`src/rtl/idu_pipe_stage.sv`:
```
// rtl/idu_pipe_stage.sv - Registered RV32I decode stage with optional 2-entry skid buffer
//
// Purpose: decodes one instruction word + PC per valid/ready beat into a
//   registered bundle one cycle later. Decoding happens on the input side;
//   the buffer stores already-decoded bundles.
// Ports:
//   i_clk, i_rst_n           clock (rising edge), asynchronous active-low reset
//   i_flush                  synchronous kill of all buffered entries
//   i_in_valid / o_in_ready  upstream handshake; i_in_inst, i_in_pc beat payload
//   o_out_valid / i_out_ready downstream handshake
//   o_out_pc, o_d0en, o_s1en, o_s2en, o_d0imm, o_s1, o_s2imm,
//   o_fun, o_opcode, o_itype, o_use_alu, o_illegal   decoded bundle
//   o_dec_cnt                count of bundles handed downstream (wraps)
module idu_pipe_stage #(
  parameter int WIDTH = 32,
  parameter int SKID  = 1,
  parameter int CNT_W = 32
) (
  input  logic             i_clk,
  input  logic             i_rst_n,
  input  logic             i_flush,
  input  logic             i_in_valid,
  output logic             o_in_ready,
  input  logic [31:0]      i_in_inst,
  input  logic [WIDTH-1:0] i_in_pc,
  output logic             o_out_valid,
  input  logic             i_out_ready,
  output logic [WIDTH-1:0] o_out_pc,
  output logic             o_d0en,
  output logic             o_s1en,
  output logic             o_s2en,
  output logic [WIDTH-1:0] o_d0imm,
  output logic [WIDTH-1:0] o_s1,
  output logic [WIDTH-1:0] o_s2imm,
  output logic [9:0]       o_fun,
  output logic [6:0]       o_opcode,
  output logic [5:0]       o_itype,
  output logic             o_use_alu,
  output logic             o_illegal,
  output logic [CNT_W-1:0] o_dec_cnt
);

  localparam int BW = 4*WIDTH + 28;

  typedef enum logic [1:0] {
    ST_EMPTY = 2'd0,
    ST_ONE   = 2'd1,
    ST_TWO   = 2'd2
  } state_t;

  // ---------------------------------------------------------------------------
  // Input-side decode
  // ---------------------------------------------------------------------------
  logic [6:0]        w_op;
  logic              w_is_r, w_is_ialu, w_is_sys, w_is_i, w_is_u;
  logic              w_is_s, w_is_b, w_is_j, w_f7_ok, w_illegal;
  logic              w_d0en, w_s1en, w_s2en, w_use_alu;
  logic [5:0]        w_itype;
  logic [9:0]        w_fun;
  logic [WIDTH-1:0]  w_rd, w_rs1, w_rs2;
  logic [WIDTH-1:0]  w_imm_i, w_imm_s, w_imm_b, w_imm_u, w_imm_j;
  logic [WIDTH-1:0]  w_d0imm, w_s1, w_s2imm;
  logic signed [11:0] w_i12, w_s12;
  logic signed [12:0] w_b13;
  logic signed [20:0] w_j21;
  logic signed [31:0] w_u32;
  logic [BW-1:0]     w_dec;

  assign w_op      = i_in_inst[6:0];
  assign w_is_r    = (w_op == 7'b0110011);
  assign w_is_ialu = (w_op == 7'b0010011);
  assign w_is_sys  = (w_op == 7'b1110011);
  assign w_is_i    = w_is_ialu | (w_op == 7'b0000011) | (w_op == 7'b1100111) | w_is_sys;
  assign w_is_u    = (w_op == 7'b0110111) | (w_op == 7'b0010111);
  assign w_is_s    = (w_op == 7'b0100011);
  assign w_is_b    = (w_op == 7'b1100011);
  assign w_is_j    = (w_op == 7'b1101111);
  assign w_f7_ok   = (i_in_inst[31:25] == 7'b0000000) | (i_in_inst[31:25] == 7'b0100000);

  // Every listed opcode ends in 2'b11, so an unlisted opcode also covers bad low bits.
  assign w_illegal = ~(w_is_r | w_is_i | w_is_u | w_is_s | w_is_b | w_is_j) |
                     (w_is_r & ~w_f7_ok);

  // Signed locals so the size casts below sign-extend to WIDTH.
  assign w_i12 = i_in_inst[31:20];
  assign w_s12 = {i_in_inst[31:25], i_in_inst[11:7]};
  assign w_b13 = {i_in_inst[31], i_in_inst[7], i_in_inst[30:25], i_in_inst[11:8], 1'b0};
  assign w_j21 = {i_in_inst[31], i_in_inst[19:12], i_in_inst[20], i_in_inst[30:21], 1'b0};
  assign w_u32 = {i_in_inst[31:12], 12'b0};

  assign w_imm_i = WIDTH'(w_i12);
  assign w_imm_s = WIDTH'(w_s12);
  assign w_imm_b = WIDTH'(w_b13);
  assign w_imm_j = WIDTH'(w_j21);
  assign w_imm_u = WIDTH'(w_u32);

  assign w_rd  = WIDTH'(i_in_inst[11:7]);
  assign w_rs1 = WIDTH'(i_in_inst[19:15]);
  assign w_rs2 = WIDTH'(i_in_inst[24:20]);

  // Stores and branches have no destination; SYSTEM carries neither rd nor rs1.
  assign w_d0en    = ~w_illegal & ~w_is_s & ~w_is_b & ~w_is_sys;
  assign w_s1en    = ~w_illegal & ~w_is_j & ~w_is_sys;
  assign w_s2en    = ~w_illegal & (w_is_r | w_is_s | w_is_b);
  assign w_use_alu = ~w_illegal & (w_is_r | w_is_ialu);
  assign w_itype   = w_illegal ? 6'b0 : {w_is_r, w_is_i, w_is_s, w_is_b, w_is_u, w_is_j};
  assign w_fun     = {i_in_inst[14:12], i_in_inst[31:25]};

  always_comb begin
    w_d0imm = '0;
    w_s2imm = '0;
    if (!w_illegal) begin
      if (w_d0en)      w_d0imm = w_rd;
      else if (w_is_s) w_d0imm = w_imm_s;
      else if (w_is_b) w_d0imm = w_imm_b;

      if (w_s2en)      w_s2imm = w_rs2;
      else if (w_is_i) w_s2imm = w_imm_i;
      else if (w_is_u) w_s2imm = w_imm_u;
      else if (w_is_j) w_s2imm = w_imm_j;
    end
  end

  assign w_s1  = w_s1en ? w_rs1 : '0;
  assign w_dec = {i_in_pc, w_d0en, w_s1en, w_s2en, w_d0imm, w_s1, w_s2imm,
                  w_fun, w_op, w_itype, w_use_alu, w_illegal};

  // ---------------------------------------------------------------------------
  // Buffer control: M is the presented entry, K the skid entry
  // ---------------------------------------------------------------------------
  state_t        r_state, w_next_state;
  logic          r_in_ready, w_in_ready, w_out_valid;
  logic          w_in_fire, w_out_fire;
  logic [BW-1:0] r_m, r_k;
  logic [CNT_W-1:0] r_cnt;

  // A beat offered alongside flush is dropped, so it never fires.
  assign w_in_fire  = i_in_valid & w_in_ready & ~i_flush;
  assign w_out_fire = w_out_valid & i_out_ready;

  always_ff @(posedge i_clk or negedge i_rst_n) begin
    if (!i_rst_n) begin
      r_state    <= ST_EMPTY;
      r_in_ready <= 1'b1;
    end else begin
      r_state    <= w_next_state;
      r_in_ready <= (w_next_state != ST_TWO);
    end
  end

  always_comb begin
    w_next_state = r_state;
    if (i_flush) begin
      w_next_state = ST_EMPTY;
    end else begin
      case (r_state)
        ST_EMPTY: if (w_in_fire) w_next_state = ST_ONE;
        ST_ONE: begin
          if (w_in_fire && !w_out_fire && (SKID != 0)) w_next_state = ST_TWO;
          else if (!w_in_fire && w_out_fire)           w_next_state = ST_EMPTY;
        end
        ST_TWO:   if (w_out_fire) w_next_state = ST_ONE;
        default:  w_next_state = ST_EMPTY;
      endcase
    end
  end

  // Without the skid entry, ready must look through to the downstream ready.
  always_comb begin
    w_out_valid = (r_state != ST_EMPTY);
    w_in_ready  = (SKID != 0) ? r_in_ready : ((r_state == ST_EMPTY) | i_out_ready);
  end

  assign o_out_valid = w_out_valid;
  assign o_in_ready  = w_in_ready;

  always_ff @(posedge i_clk or negedge i_rst_n) begin
    if (!i_rst_n) begin
      r_m <= '0;
      r_k <= '0;
    end else begin
      if (w_in_fire && ((r_state == ST_EMPTY) || ((r_state == ST_ONE) && w_out_fire)))
        r_m <= w_dec;
      else if ((r_state == ST_TWO) && w_out_fire)
        r_m <= r_k;
      if (w_in_fire && (r_state == ST_ONE) && !w_out_fire)
        r_k <= w_dec;
    end
  end

  // Counts downstream handoffs, including one coincident with flush.
  always_ff @(posedge i_clk or negedge i_rst_n) begin
    if (!i_rst_n)        r_cnt <= '0;
    else if (w_out_fire) r_cnt <= r_cnt + CNT_W'(1);
  end

  assign {o_out_pc, o_d0en, o_s1en, o_s2en, o_d0imm, o_s1, o_s2imm,
          o_fun, o_opcode, o_itype, o_use_alu, o_illegal} = r_m;
  assign o_dec_cnt = r_cnt;

endmodule

```
`config.mk`:
```
export PLATFORM = asap7
export DESIGN_NAME = idu_pipe_stage
export DESIGN_NICKNAME = d
export VERILOG_FILES = /design/src/rtl/idu_pipe_stage.sv
export SDC_FILE = /design/constraint.sdc
export NUM_CORES = 1
export LEC_CHECK = 0
export BUFFER_PORTS_ARGS = -buffer_cell BUFx2_ASAP7_75t_R
export CAP_MARGIN = 15
export CORE_UTILIZATION = 58
export CORNER = BC
export CTS_BUF_LIST = BUFx4_ASAP7_75t_R BUFx8_ASAP7_75t_R
export DETAILED_ROUTE_END_ITERATION = 6
export GPL_ROUTABILITY_DRIVEN = 0
export PLACE_DENSITY = 0.84
export SETUP_SLACK_MARGIN = 5.0
export SYNTH_ARGS = -nofsm -noshare
export SYNTH_HDL_FRONTEND = slang
export SYNTH_SLANG_ARGS = --single-unit
```
`constraint.sdc`:
```
# times in ps, capacitances in fF
create_clock -name i_clk -period 240 [get_ports i_clk]
set_input_delay 48 -clock i_clk [delete_from_list [all_inputs] [get_ports i_clk]]
set_output_delay 48 -clock i_clk [all_outputs]
set_load 2 [all_outputs]
```
==> results.md, run 1 <==
* Critical path cell sequence: BUFx3 > INVx1 > OR3x4 > BUFx24 > NOR2x1 > AO221x1
* Detail Route Antenna Nets at 0
* Detailed placer's ending HPWL at 2890 um
* Hold Violations, Final at 0
* Critical path data required time at roughly 300 ps
* Cells on Worst Hold Path at 3
* Post-synthesis compound-gate area fraction at 0.201
* Num rows at 64
* Clk Latency, worst-skew pair at between 70 and 80 ps
* CTS Root Cell: BUFx4
* # diodes at 0
* First-pass iteration count of the detailed router at 4
* H-tree depth at 1
* Max-slew violation count at 0
* Slowest Stage Delay on Critical Path at between 40 and 50 ps
* Top_reg_cell synth: DFFASRHQNx1
* Layout area overhead at 26.9%
* Overflow after GRT at 0
* Routed WL at 4220 um
* Slew @ Worst Pin at between 100 and 150 ps
* Synth Warn # at 1
* Asr flop ratio synth at 1.00
* XOR/XNOR Fraction of Synth Area at 0.0221
* Post-synthesis sequential area ratio at 0.546
* Setup WS post-layout at 1.04 ps
* Status: finished clean
* Initial Util at 0.589
* Fin util at 0.748
* DRC violations left at 0
* Core Area at 300 um^2
* Setup CP Type: flop to flop
* Iter 0 DRT Violations at 697
* Die Y at 19.5 um
* Reg2reg end: r_m[147]$_DFFE_PN0P_
* Pin count of the biggest net entering global routing at 47
* Post-place setup slack at 10.3 ps
* Library cells used by synthesis at 37
* Worst Path Max Fanout at 46
* Reg2reg start: r_state[0]$_DFF_PN0_
* Launching element type of the critical path: flop
* Die area at 379 um^2
* Mean post-synth cell area at 0.152 um^2
* CTS tree: done
* Cell Pwr Density at 19400 nW/um^2
* Max VDD drop at between 0.005 and 0.006 V
* Min Tclk post-route at 239 ps
* Setup TNS at 0 ps
* Vias in the first global route at 12500
* Adder-cell share of the synthesized area at 0
* Max-cap viol count at 0
* CTS Buf Count at 29
* HP Start: i_in_pc[26]
* HP Class: input pin to flop
* RSZ-0062 raised after global routing: false
* Chip width at 19.5 um
* Period utilisation layout at 0.996
* Ratio of cells with drive above 1 in the final layout at 0.329
* Worst-case reg-to-reg path depth at 6
* Final setup vio count at 0
* Vias/cell at 7.12
* Post-synthesis cell count at 1166
* Max-slew headroom at 0.612
* Clock Path Buffers at 3
* CTS sink count at around 260
* Port Buffers at 231
* Simple-gate area share of the yosys netlist at 0.135
* Synthesis-stage register bit count at 255
* CP max stage cell: DFFASRHQNx1
* Worst Path Arrival at about 300 ps
* Cell area after synthesis at 177 um^2
* Skew final at 5.62 ps
* Wire length per cell after detailed routing at 2.20 um
* Largest family of logic cells by synthesized area: compound AO/OA/AOI/OAI gates
* First-pass GRT wire length at 6480 um
* Nets@finish at 1844
* Hold endpoint: r_m[150]$_DFFE_PN0P_
* R2R Setup Slk at between 1 and 1.5 ps
* CP endpoint kind: flop
* Pleak at around 110 nW
* Fmax at 4180 MHz
* Vias at 13700
* Clock Pin Slew Worst Setup and Hold Paths at 12 ps
* # IOs at 259
* GRT Total Usage at 0.129
state kept, by name, indices dropped and copies added (netlist names):
signal / count
o_in_ready: 1
r_m: 110
r_k: 110
r_state: 2
o_dec_cnt: 32
routing by layer:
layer	vias up	track usage	routed length, um
M3	1346	0.266	2110
M5	0	0.0389	211
M4	220	0.0353	652
M1	4767	-	-
M7	-	0	0
M6	0	0	0
M2	7354	0.295	1240
critical path: cells and delay by family (launching register included):
kind                   cells  cell delay (ps)
AO/OA/AOI/OAI              1               22
AND/OR/NAND/NOR            2               60
flip-flops                 1               45
buffers and inverters      3               55
through the flow:
| stage | std cells | cell area (um^2) | power, mW | hold WS (ps) |
|---|---|---|---|---|
| finish | 1923 | 225 | 4.35 | 4.02 |
| CTS | 1899 | 223 | 4.32 | 0.0569 |
| global placement | 1745 | 208 | 2.94 | 41.8 |
| global route | 1923 | 225 | 4.46 | -0.0931 |
| detailed placement | 1745 | 208 | 2.97 | 43.0 |
| floorplan | 1446 | 189 | 2.64 | 22.2 |
what timing repair did:
item | CTS | global route
hold buffers | 103 | 20
setup buffers | 0 | 4
setup endpoints to repair | 0 | 28
resized for setup | 0 | 2
hold endpoints to repair | 141 | 23
kinds of logic after synthesis:
family / count (synthesis)
flip-flops: 255
AND/OR/NAND/NOR: 264
buffers and inverters: 301
AO/OA/AOI/OAI: 320
other: 2
XOR/XNOR: 24
where the power goes:
group	switching [mW]	internal, mW	leakage, nW
logic	0.556	0.571	71.9
clock network	0.556	0.787	6.35
registers	0.222	1.66	28.4
total	1.33	3.01	107
cell usage in the layout (no fill, tap or decap), types with 2 or more instances in the layout:
| master | synthesis | routed |
|---|---|---|
| BUFx2 | 113 | 353 |
| DFFASRHQNx1 | 255 | 255 |
| TIEHIx1 | 1 | 255 |
| INVx1 | 184 | 183 |
| AO21x1 | 147 | 147 |
| NOR2x1 | 117 | 117 |
| AO221x1 | 51 | 51 |
| NAND2x1 | 45 | 45 |
| BUFx3 | 1 | 44 |
| OA21x2 | 37 | 37 |
| BUFx8 | 0 | 33 |
| AND3x1 | 31 | 31 |
| OAI22x1 | 28 | 28 |
| TIELOx1 | 1 | 27 |
| AND2x2 | 24 | 24 |
| XNOR2x2 | 19 | 19 |
| OA211x2 | 17 | 17 |
| BUFx4 | 0 | 17 |
| AO22x1 | 16 | 16 |
| OR3x1 | 17 | 15 |
| BUFx6f | 3 | 15 |
| AO222x2 | 10 | 10 |
| OAI21x1 | 8 | 8 |
| OR5x1 | 8 | 8 |
| OR4x1 | 6 | 6 |
| XNOR2x1 | 4 | 4 |
| OR3x2 | 2 | 3 |
| AO32x1 | 3 | 3 |
| OR3x4 | 2 | 3 |
| OR4x2 | 3 | 3 |
| INVx2 | 0 | 2 |
| OR2x2 | 2 | 2 |
| AOI21x1 | 2 | 2 |
| AND4x1 | 2 | 2 |
| AND5x2 | 0 | 2 |
synthesized netlist by cell type, types with 2 or more instances:
master / count / area share
INVx1: 184 / 0.045
AO22x1: 16 / 0.012
OR2x2: 2 / 0.00099
XNOR2x1: 4 / 0.0040
AO222x2: 10 / 0.0099
DFFASRHQNx1: 255 / 0.55
BUFx6f: 3 / 0.0025
AO21x1: 147 / 0.073
OA211x2: 17 / 0.011
OAI22x1: 28 / 0.023
NAND2x1: 45 / 0.022
OR3x4: 2 / 0.0015
AND4x1: 2 / 0.0012
OR3x1: 17 / 0.0084
OR4x1: 6 / 0.0035
AND3x1: 31 / 0.015
OAI21x1: 8 / 0.0053
AND5x1: 2 / 0.0013
OR3x2: 2 / 0.0012
AOI21x1: 2 / 0.0013
AO32x1: 3 / 0.0020
OR5x1: 8 / 0.0053
XNOR2x2: 19 / 0.017
BUFx2: 113 / 0.047
OA21x2: 37 / 0.021
OR4x2: 3 / 0.0020
AND2x2: 24 / 0.012
NOR2x1: 117 / 0.058
AO221x1: 51 / 0.042
cell type report:
class                           instances  area (um^2)
Fill cell                            1400         75.8
Tie cell                              282         12.3
Sequential cell                       255         96.7
Clock buffer                           50         7.51
Multi-Input combinational cell        608         63.8
Inverter                              184         8.06
Timing Repair Buffer                  415         32.4
Tap cell                              128         3.73
Clock inverter                          1       0.0583
how the worst max path moves through the flow:
stage | startpoint | to | slack (ps)
finish | r_state[0]$_DFF_PN0_ | r_m[147]$_DFFE_PN0P_ | 1
global placement | o_dec_cnt[6]$_DFFE_PN0P_ | o_dec_cnt[21]$_DFFE_PN0P_ | 12
detailed placement | o_dec_cnt[15]$_DFFE_PN0P_ | o_dec_cnt[21]$_DFFE_PN0P_ | 10
floorplan | o_dec_cnt[5]$_DFFE_PN0P_ | o_dec_cnt[31]$_DFFE_PN0P_ | 12
CTS | r_m[120]$_DFFE_PN0P_ | o_d0imm[15] | 5
global route | o_dec_cnt[5]$_DFFE_PN0P_ | o_dec_cnt[21]$_DFFE_PN0P_ | 5
No activity file was read; power rests on OpenSTA's default activity.
==> inputs of run 2 (changes only) <==
Settings changed: PLACE_DENSITY 0.84 to unset, PLACE_DENSITY_LB_ADDON set to 0.12.
==> run 2 against run 1 <==
Clock skew is 0.94 ps higher. Register-to-register slack gained 6 ps. Critical path type unchanged. Largest cell class unchanged. Sequential share of layout area is essentially flat. Cell area hardly changed. Die area is the same. Combinational power is essentially flat. Sequential power barely moved. Worst hold slack about the same. Count of clock-buffer cells in the layout is 1 lower.
==> results.md, run 2 (synthesized netlist as in run 1, its figures left out) <==
* Max-slew headroom at 0.593 (-0.0191)
* Period utilisation layout at 0.971 (-0.0251)
* Cell Pwr Density at 19100 nW/um^2 (-1.1%)
* CP max stage cell: DFFASRHQNx1
* CTS Buf Count at 29 (unchanged)
* Crit-path most repeated cell: BUFx3
* First-pass iteration count of the detailed router at 5 (+1)
* Chip width at 19.5 um (unchanged)
* Vias/cell at 6.97 (-2.1%)
* # IOs at 259 (unchanged)
* Fillers at 1562 (+12%)
* Max VDD drop at 0.00510 V (-9.0%)
* Reg2reg start: r_state[0]$_DFF_PN0_
* Fmax at 4290 MHz (+2.6%)
* RSZ-0062 raised after global routing: false
* Setup TNS at 0 ps (unchanged)
* Critical path data required time at 308 ps (+11 ps)
* Iter 0 DRT Violations at 490 (-30%)
* H-tree depth at 1 (unchanged)
* Layout area overhead at 27.0% (about the same)
* Critical path cell sequence: BUFx3 > INVx1 > OR3x4 > AND2x2 > BUFx3 > AO221x1
* Initial Util at 0.589 (unchanged)
* Most frequent cells in the layout: 361 x BUFx2, 255 x DFFASRHQNx1, 255 x TIEHIx1, 183 x INVx1, 147 x AO21x1
* Multi-input logic area at 63.8 um^2 (unchanged)
* Die Y at 19.5 um (unchanged)
* Final setup vio count at 0 (unchanged)
* CTS tree: done
* Setup WS post-layout at 7.07 ps (+6.03 ps)
* Post-place setup slack at 10.4 ps (+0.0915 ps)
* Pleak at 106 nW (-0.18%)
* Max-slew violation count at 0 (unchanged)
* Max-cap viol count at 0 (unchanged)
* HP Class: input pin to flop
* Detailed placer's ending HPWL at 2770 um (-4.2%)
* FF+latch area at 96.7 um^2 (unchanged)
* Vias in the first global route at 12000 (-3.7%)
* Worst Path Arrival at 301 ps (+5 ps)
* Clock Pin Slew Worst Setup and Hold Paths at 13 ps (about the same)
* Port Buffers at 231 (unchanged)
* Min Tclk post-route at 233 ps (-6.03 ps)
* Power consumption at 4.30 mW (-1.1%)
* # diodes at 0 (unchanged)
* First-pass GRT wire length at 6200 um (-4.2%)
* Wire length per cell after detailed routing at 2.08 um (-5.2%)
* Launching element type of the critical path: flop
* Post-placement cell area at 207 um^2 (-0.11%)
* CTS Root Cell: BUFx4
* Hold slack at 3.97 ps (-0.0497 ps)
* Clock Path Buffers at 3 (unchanged)
* Design area at 225 um^2 (about the same)
* Worst Path Max Fanout at 17 (-63%)
* DP Cell Count at 1741 (-0.23%)
* Fin util at 0.748 (about the same)
* Slowest Stage Delay on Critical Path at 49 ps (+4 ps)
* Vias at 13400 (-1.9%)
* Pin count of the biggest net entering global routing at 73 (+55%)
* Setup crit start: r_state[0]$_DFF_PN0_
* Clk Latency, worst-skew pair at 75 ps (about the same)
* DRC violations left at 0 (unchanged)
* Ratio of cells with drive above 1 in the final layout at 0.331 (+0.00149)
* Overflow after GRT at 0 (unchanged)
* Die area at 379 um^2 (unchanged)
* Routed WL at 4010 um (-5.0%)
* Detail Route Antenna Nets at 0 (unchanged)
* CTS sink count at 255 (unchanged)
* Num rows at 64 (unchanged)
* Status: finished clean
* Hold Violations, Final at 0 (unchanged)
* Nets@finish at 1848 (+0.22%)
* Leading cell type in the layout, fill and taps excluded: BUFx2
* Slew @ Worst Pin at 130 ps (+6.12 ps)
* Final std cells w/o fill at 1927 (+0.21%)
* Core Area at 300 um^2 (unchanged)
* Skew final at 6.56 ps (+0.943 ps)
* Setup CP Type: flop to flop
* HP Start: i_in_inst[14]
* GRT Total Usage at 0.124 (-0.00551)
* CP endpoint kind: flop
==> run 2: cell types whose count changed in the layout (fill, tap and decap cells not counted), sizes merged <==
cell  change
INV       +1
BUF       +3
==> run 2: report_power, final <==
part           total (mW)  switching [mW]  internal, mW
Combinational        1.12           0.546         0.573
Clock                1.31           0.549         0.761
Sequential           1.87           0.216          1.66
Total                4.30            1.31          2.99
==> run 2: timing repair <==
item,CTS,global route
hold endpoints to repair,146,28
cloned,0,0
gates resized for setup,1,2
setup buffers,0,4
setup endpoints to repair,2,10
pin swaps,0,1
hold buffers,105,26
==> run 2: final timing paths <==
path                                              to  slack (ps)  cells past startpoint
max reg2reg                     r_m[131]$_DFFE_PN0P_           7                      6
min                              r_k[24]$_DFFE_PN0P_           4                      3
max in group asynchronous        r_m[32]$_DFFE_PN0P_         159                      5
max                             r_m[131]$_DFFE_PN0P_           7                      6
min in group asynchronous       o_in_ready$_DFF_PN1_           9                      4
min reg2reg                o_dec_cnt[31]$_DFFE_PN0P_          42                      2
==> run 2: cell type report <==
cell class | instances | area share
Clock buffer | 49 | 0.0323
Clock inverter | 2 | 0.000519
Inverter | 184 | 0.0359
Multi-Input combinational cell | 608 | 0.284
Sequential cell | 255 | 0.430
Tap cell | 128 | 0.0166
Tie cell | 282 | 0.0549
Timing Repair Buffer | 419 | 0.146
==> run 2: metal layers <==
layer	wire [um]	vias to the layer above	track usage	share of wire
M1	-	4774	-	-
M2	1350	7293	0.298	0.34
M3	1970	1164	0.251	0.49
M4	519	195	0.0290	0.13
M5	174	0	0.0317	0.043
M6	0	0	0	0
M7	0	-	0	0
==> run 2: worst max-delay path, delay by kind of cell (launching register included) <==
kind,cells,cell delay (ps)
and+or+nand+nor,2,78
buffers and inverters,3,61
AOI/OAI and AO/OA,1,27
DFF,1,49
==> inputs of run 3 (changes only) <==
Settings changed: CORE_MARGIN set to 1.5, PLACE_DENSITY set to 0.84, PLACE_DENSITY_LB_ADDON 0.12 to unset.
==> run 3 against run 2 <==
Fmax is 0.36% higher. Clock skew about the same. Cell area grew 0.49%. Via count is 4.3% higher. Critical path depth decreased by 1. Global-route usage fell by 0.074 points. Utilization is 0.13 points higher. Total power grew 1.8%. Worst hold slack worse by 0.41 ps. Setup slack improved by 0.84 ps. Critical path type unchanged. Largest cell class unchanged.
==> results.md, run 3 (synthesized netlist as in run 1, its figures left out) <==
* Status: finished clean
* M3 wire len at 2280 um (+16%)
* Detailed placer's ending HPWL at 3020 um (+9.1%)
* Max-slew violation count at 0 (unchanged)
* Clk Latency, worst-skew pair at 75 ps (about the same)
* Port Buffers at 231 (unchanged)
* Launching element type of the critical path: flop
* Vias/cell at 7.25 (+4.1%)
* WL M2 at 1270 um (-5.6%)
* Skew final at 6.61 ps (+0.0484 ps)
* Core Area at 301 um^2 (+0.31%)
* Setup CP Type: flop to flop
* Die Y at 20.5 um (+5.1%)
* DP Cell Count at 1752 (+0.63%)
* Final std cells w/o fill at 1931 (+0.21%)
* Hold Violations, Final at 0 (unchanged)
* GRT Total Usage at 0.123 (-0.000745)
* Fillers at 1397 (-11%)
* CP endpoint kind: flop
* Pleak at 108 nW (+1.7%)
* Vias at 14000 (+4.3%)
* Die area at 419 um^2 (+11%)
* Wire length per cell after detailed routing at 2.30 um (+10%)
* Routed WL at 4430 um (+11%)
* Sequential share of power at 0.429 (-0.007)
* Worst Path Max Fanout at 7 (-10)
* First-pass GRT wire length at 6700 um (+8.0%)
* Critical path data required time at 300 ps (-8 ps)
* Overflow after GRT at 0 (unchanged)
* Clk pwr share at 0.312 (+0.008)
* First-pass iteration count of the detailed router at 4 (-1)
* Max layer used: M5
* HP Class: input pin to flop
* Setup TNS at 0 ps (unchanged)
* Clock Path Buffers at 3 (unchanged)
* Nets@finish at 1852 (+0.22%)
* Pin count of the biggest net entering global routing at 57 (-22%)
* Slew @ Worst Pin at 128 ps (-2.24 ps)
* Most frequent cells in the layout: 353 x BUFx2, 255 x DFFASRHQNx1, 255 x TIEHIx1, 183 x INVx1, 147 x AO21x1
* Chip width at 20.5 um (+5.1%)
* Num rows at 64 (unchanged)
* Ratio of cells with drive above 1 in the final layout at 0.332 (+0.000930)
* Iter 0 DRT Violations at 552 (+13%)
* Cells on Worst Hold Path at 3 (unchanged)
* Clock Pin Slew Worst Setup and Hold Paths at 13 ps (about the same)
* Fmax at 4310 MHz (+0.36%)
* Period utilisation layout at 0.967 (-0.00350)
* Sw frac at 0.309 (+0.00388)
* Pint at 3.03 mW (+1.2%)
* Max VDD drop at 0.00716 V (+40%)
* Post-place setup slack at 9.86 ps (-0.533 ps)
* # diodes at 0 (unchanged)
* Cell Pwr Density at 19400 nW/um^2 (+1.3%)
* RSZ-0062 raised after global routing: false
* M4 WL at 677 um (+30%)
* Initial Util at 0.587 (-0.00182)
* # IOs at 259 (unchanged)
* DRC violations left at 0 (unchanged)
* Detail Route Antenna Nets at 0 (unchanged)
* Final setup vio count at 0 (unchanged)
* Max-slew headroom at 0.600 (+0.00700)
* Max-cap viol count at 0 (unchanged)
* Min Tclk post-route at 232 ps (-0.840 ps)
* Leading cell type in the layout, fill and taps excluded: BUFx2
* Worst Path Arrival at 292 ps (-8 ps)
* CTS Buf Count at 29 (unchanged)
* Comb power frac at 0.259 (about the same)
* Setup WS post-layout at 7.91 ps (+0.840 ps)
* CTS tree: done
* H-tree depth at 1 (unchanged)
* Vias in the first global route at 12800 (+6.1%)
* Worst-case reg-to-reg path depth at 5 (-1)
* Layout area overhead at 27.6%
* Switching pwr at 1.35 mW (+3.1%)
* CTS sink count at 255 (unchanged)
* CTS Root Cell: BUFx4
## run 3: cell count changes in the layout (fill, tap and decap cells not counted), sizes merged
| cell | previous run | this run |
|---|---|---|
| OR3 | 21 | 22 |
| INV | 186 | 188 |
| BUF | 468 | 469 |
## run 3: area by class of cell
type | instances | area, um^2 | share of cell area
clock inverter | 4 | 0.277 | 0.00123
multi-input combinational | 609 | 63.9 | 0.283
tap | 128 | 3.73 | 0.0165
tie | 282 | 12.3 | 0.0546
timing repair buffer | 422 | 33.4 | 0.148
inverter | 184 | 8.06 | 0.0357
sequential | 255 | 96.7 | 0.428
clock buffer | 47 | 7.49 | 0.0332
## run 3: timing repair
action                     4_1_cts  5_1_grt
gates cloned                     0        1
setup buffers                    0        4
hold endpoints to repair       144       22
resized for setup                1        0
hold buffers                   101       22
pin swaps                        0        2
setup endpoints to repair        9        3
## run 3: worst paths after layout
| path | end | startpoint | slack [ps] |
|---|---|---|---|
| setup / recovery | o_dec_cnt[23]$_DFFE_PN0P_ | o_dec_cnt[15]$_DFFE_PN0P_ | 8 |
| hold / removal | r_m[149]$_DFFE_PN0P_ | i_in_pc[25] | 4 |
| setup reg to reg | o_dec_cnt[23]$_DFFE_PN0P_ | o_dec_cnt[15]$_DFFE_PN0P_ | 8 |
| hold reg to reg | o_dec_cnt[31]$_DFFE_PN0P_ | o_dec_cnt[31]$_DFFE_PN0P_ | 43 |
| max in group asynchronous | r_m[30]$_DFFE_PN0P_ | i_rst_n | 155 |
| min in group asynchronous | r_m[32]$_DFFE_PN0P_ | i_rst_n | 12 |
## run 3: critical path, stage by stage (launching register included)
cell and delay (ps):
DFFASRHQNx1 50, OR5x1 40, OR4x1 33, OR3x2 35, OR5x1 36, XNOR2x2 21
## run 3: power groups by stage
stage / combinational, mW / sequential (mW) / clock, mW
6_report: 1.13 / 1.88 / 1.37
5_1_grt: 1.18 / 1.89 / 1.42
4_1_cts: 1.12 / 1.87 / 1.37
3_5_place_dp: 1.08 / 1.90 / 0
3_3_place_gp: 1.06 / 1.89 / 0
2_1_floorplan: 0.751 / 1.89 / 0
## run 3: per-stage QoR
step           hold WS, ps  total power [mW]  utilization  instance area, um^2
2_1_floorplan         22.2              2.64            -                  189
3_3_place_gp          41.7              2.95        0.692                  209
3_5_place_dp          43.4              2.97        0.692                  209
4_1_cts              0.134              4.36        0.743                  224
5_1_grt             0.0558              4.49        0.750                  226
6_report              3.55              4.38        0.750                  226
## run 3: routing by layer
metal | GRT usage | vias to the layer above
M7 | 0 | -
M1 | - | 4786
M5 | 0.0322 | 0
M6 | 0 | 0
M3 | 0.261 | 1517
M2 | 0.274 | 7460
M4 | 0.0346 | 240
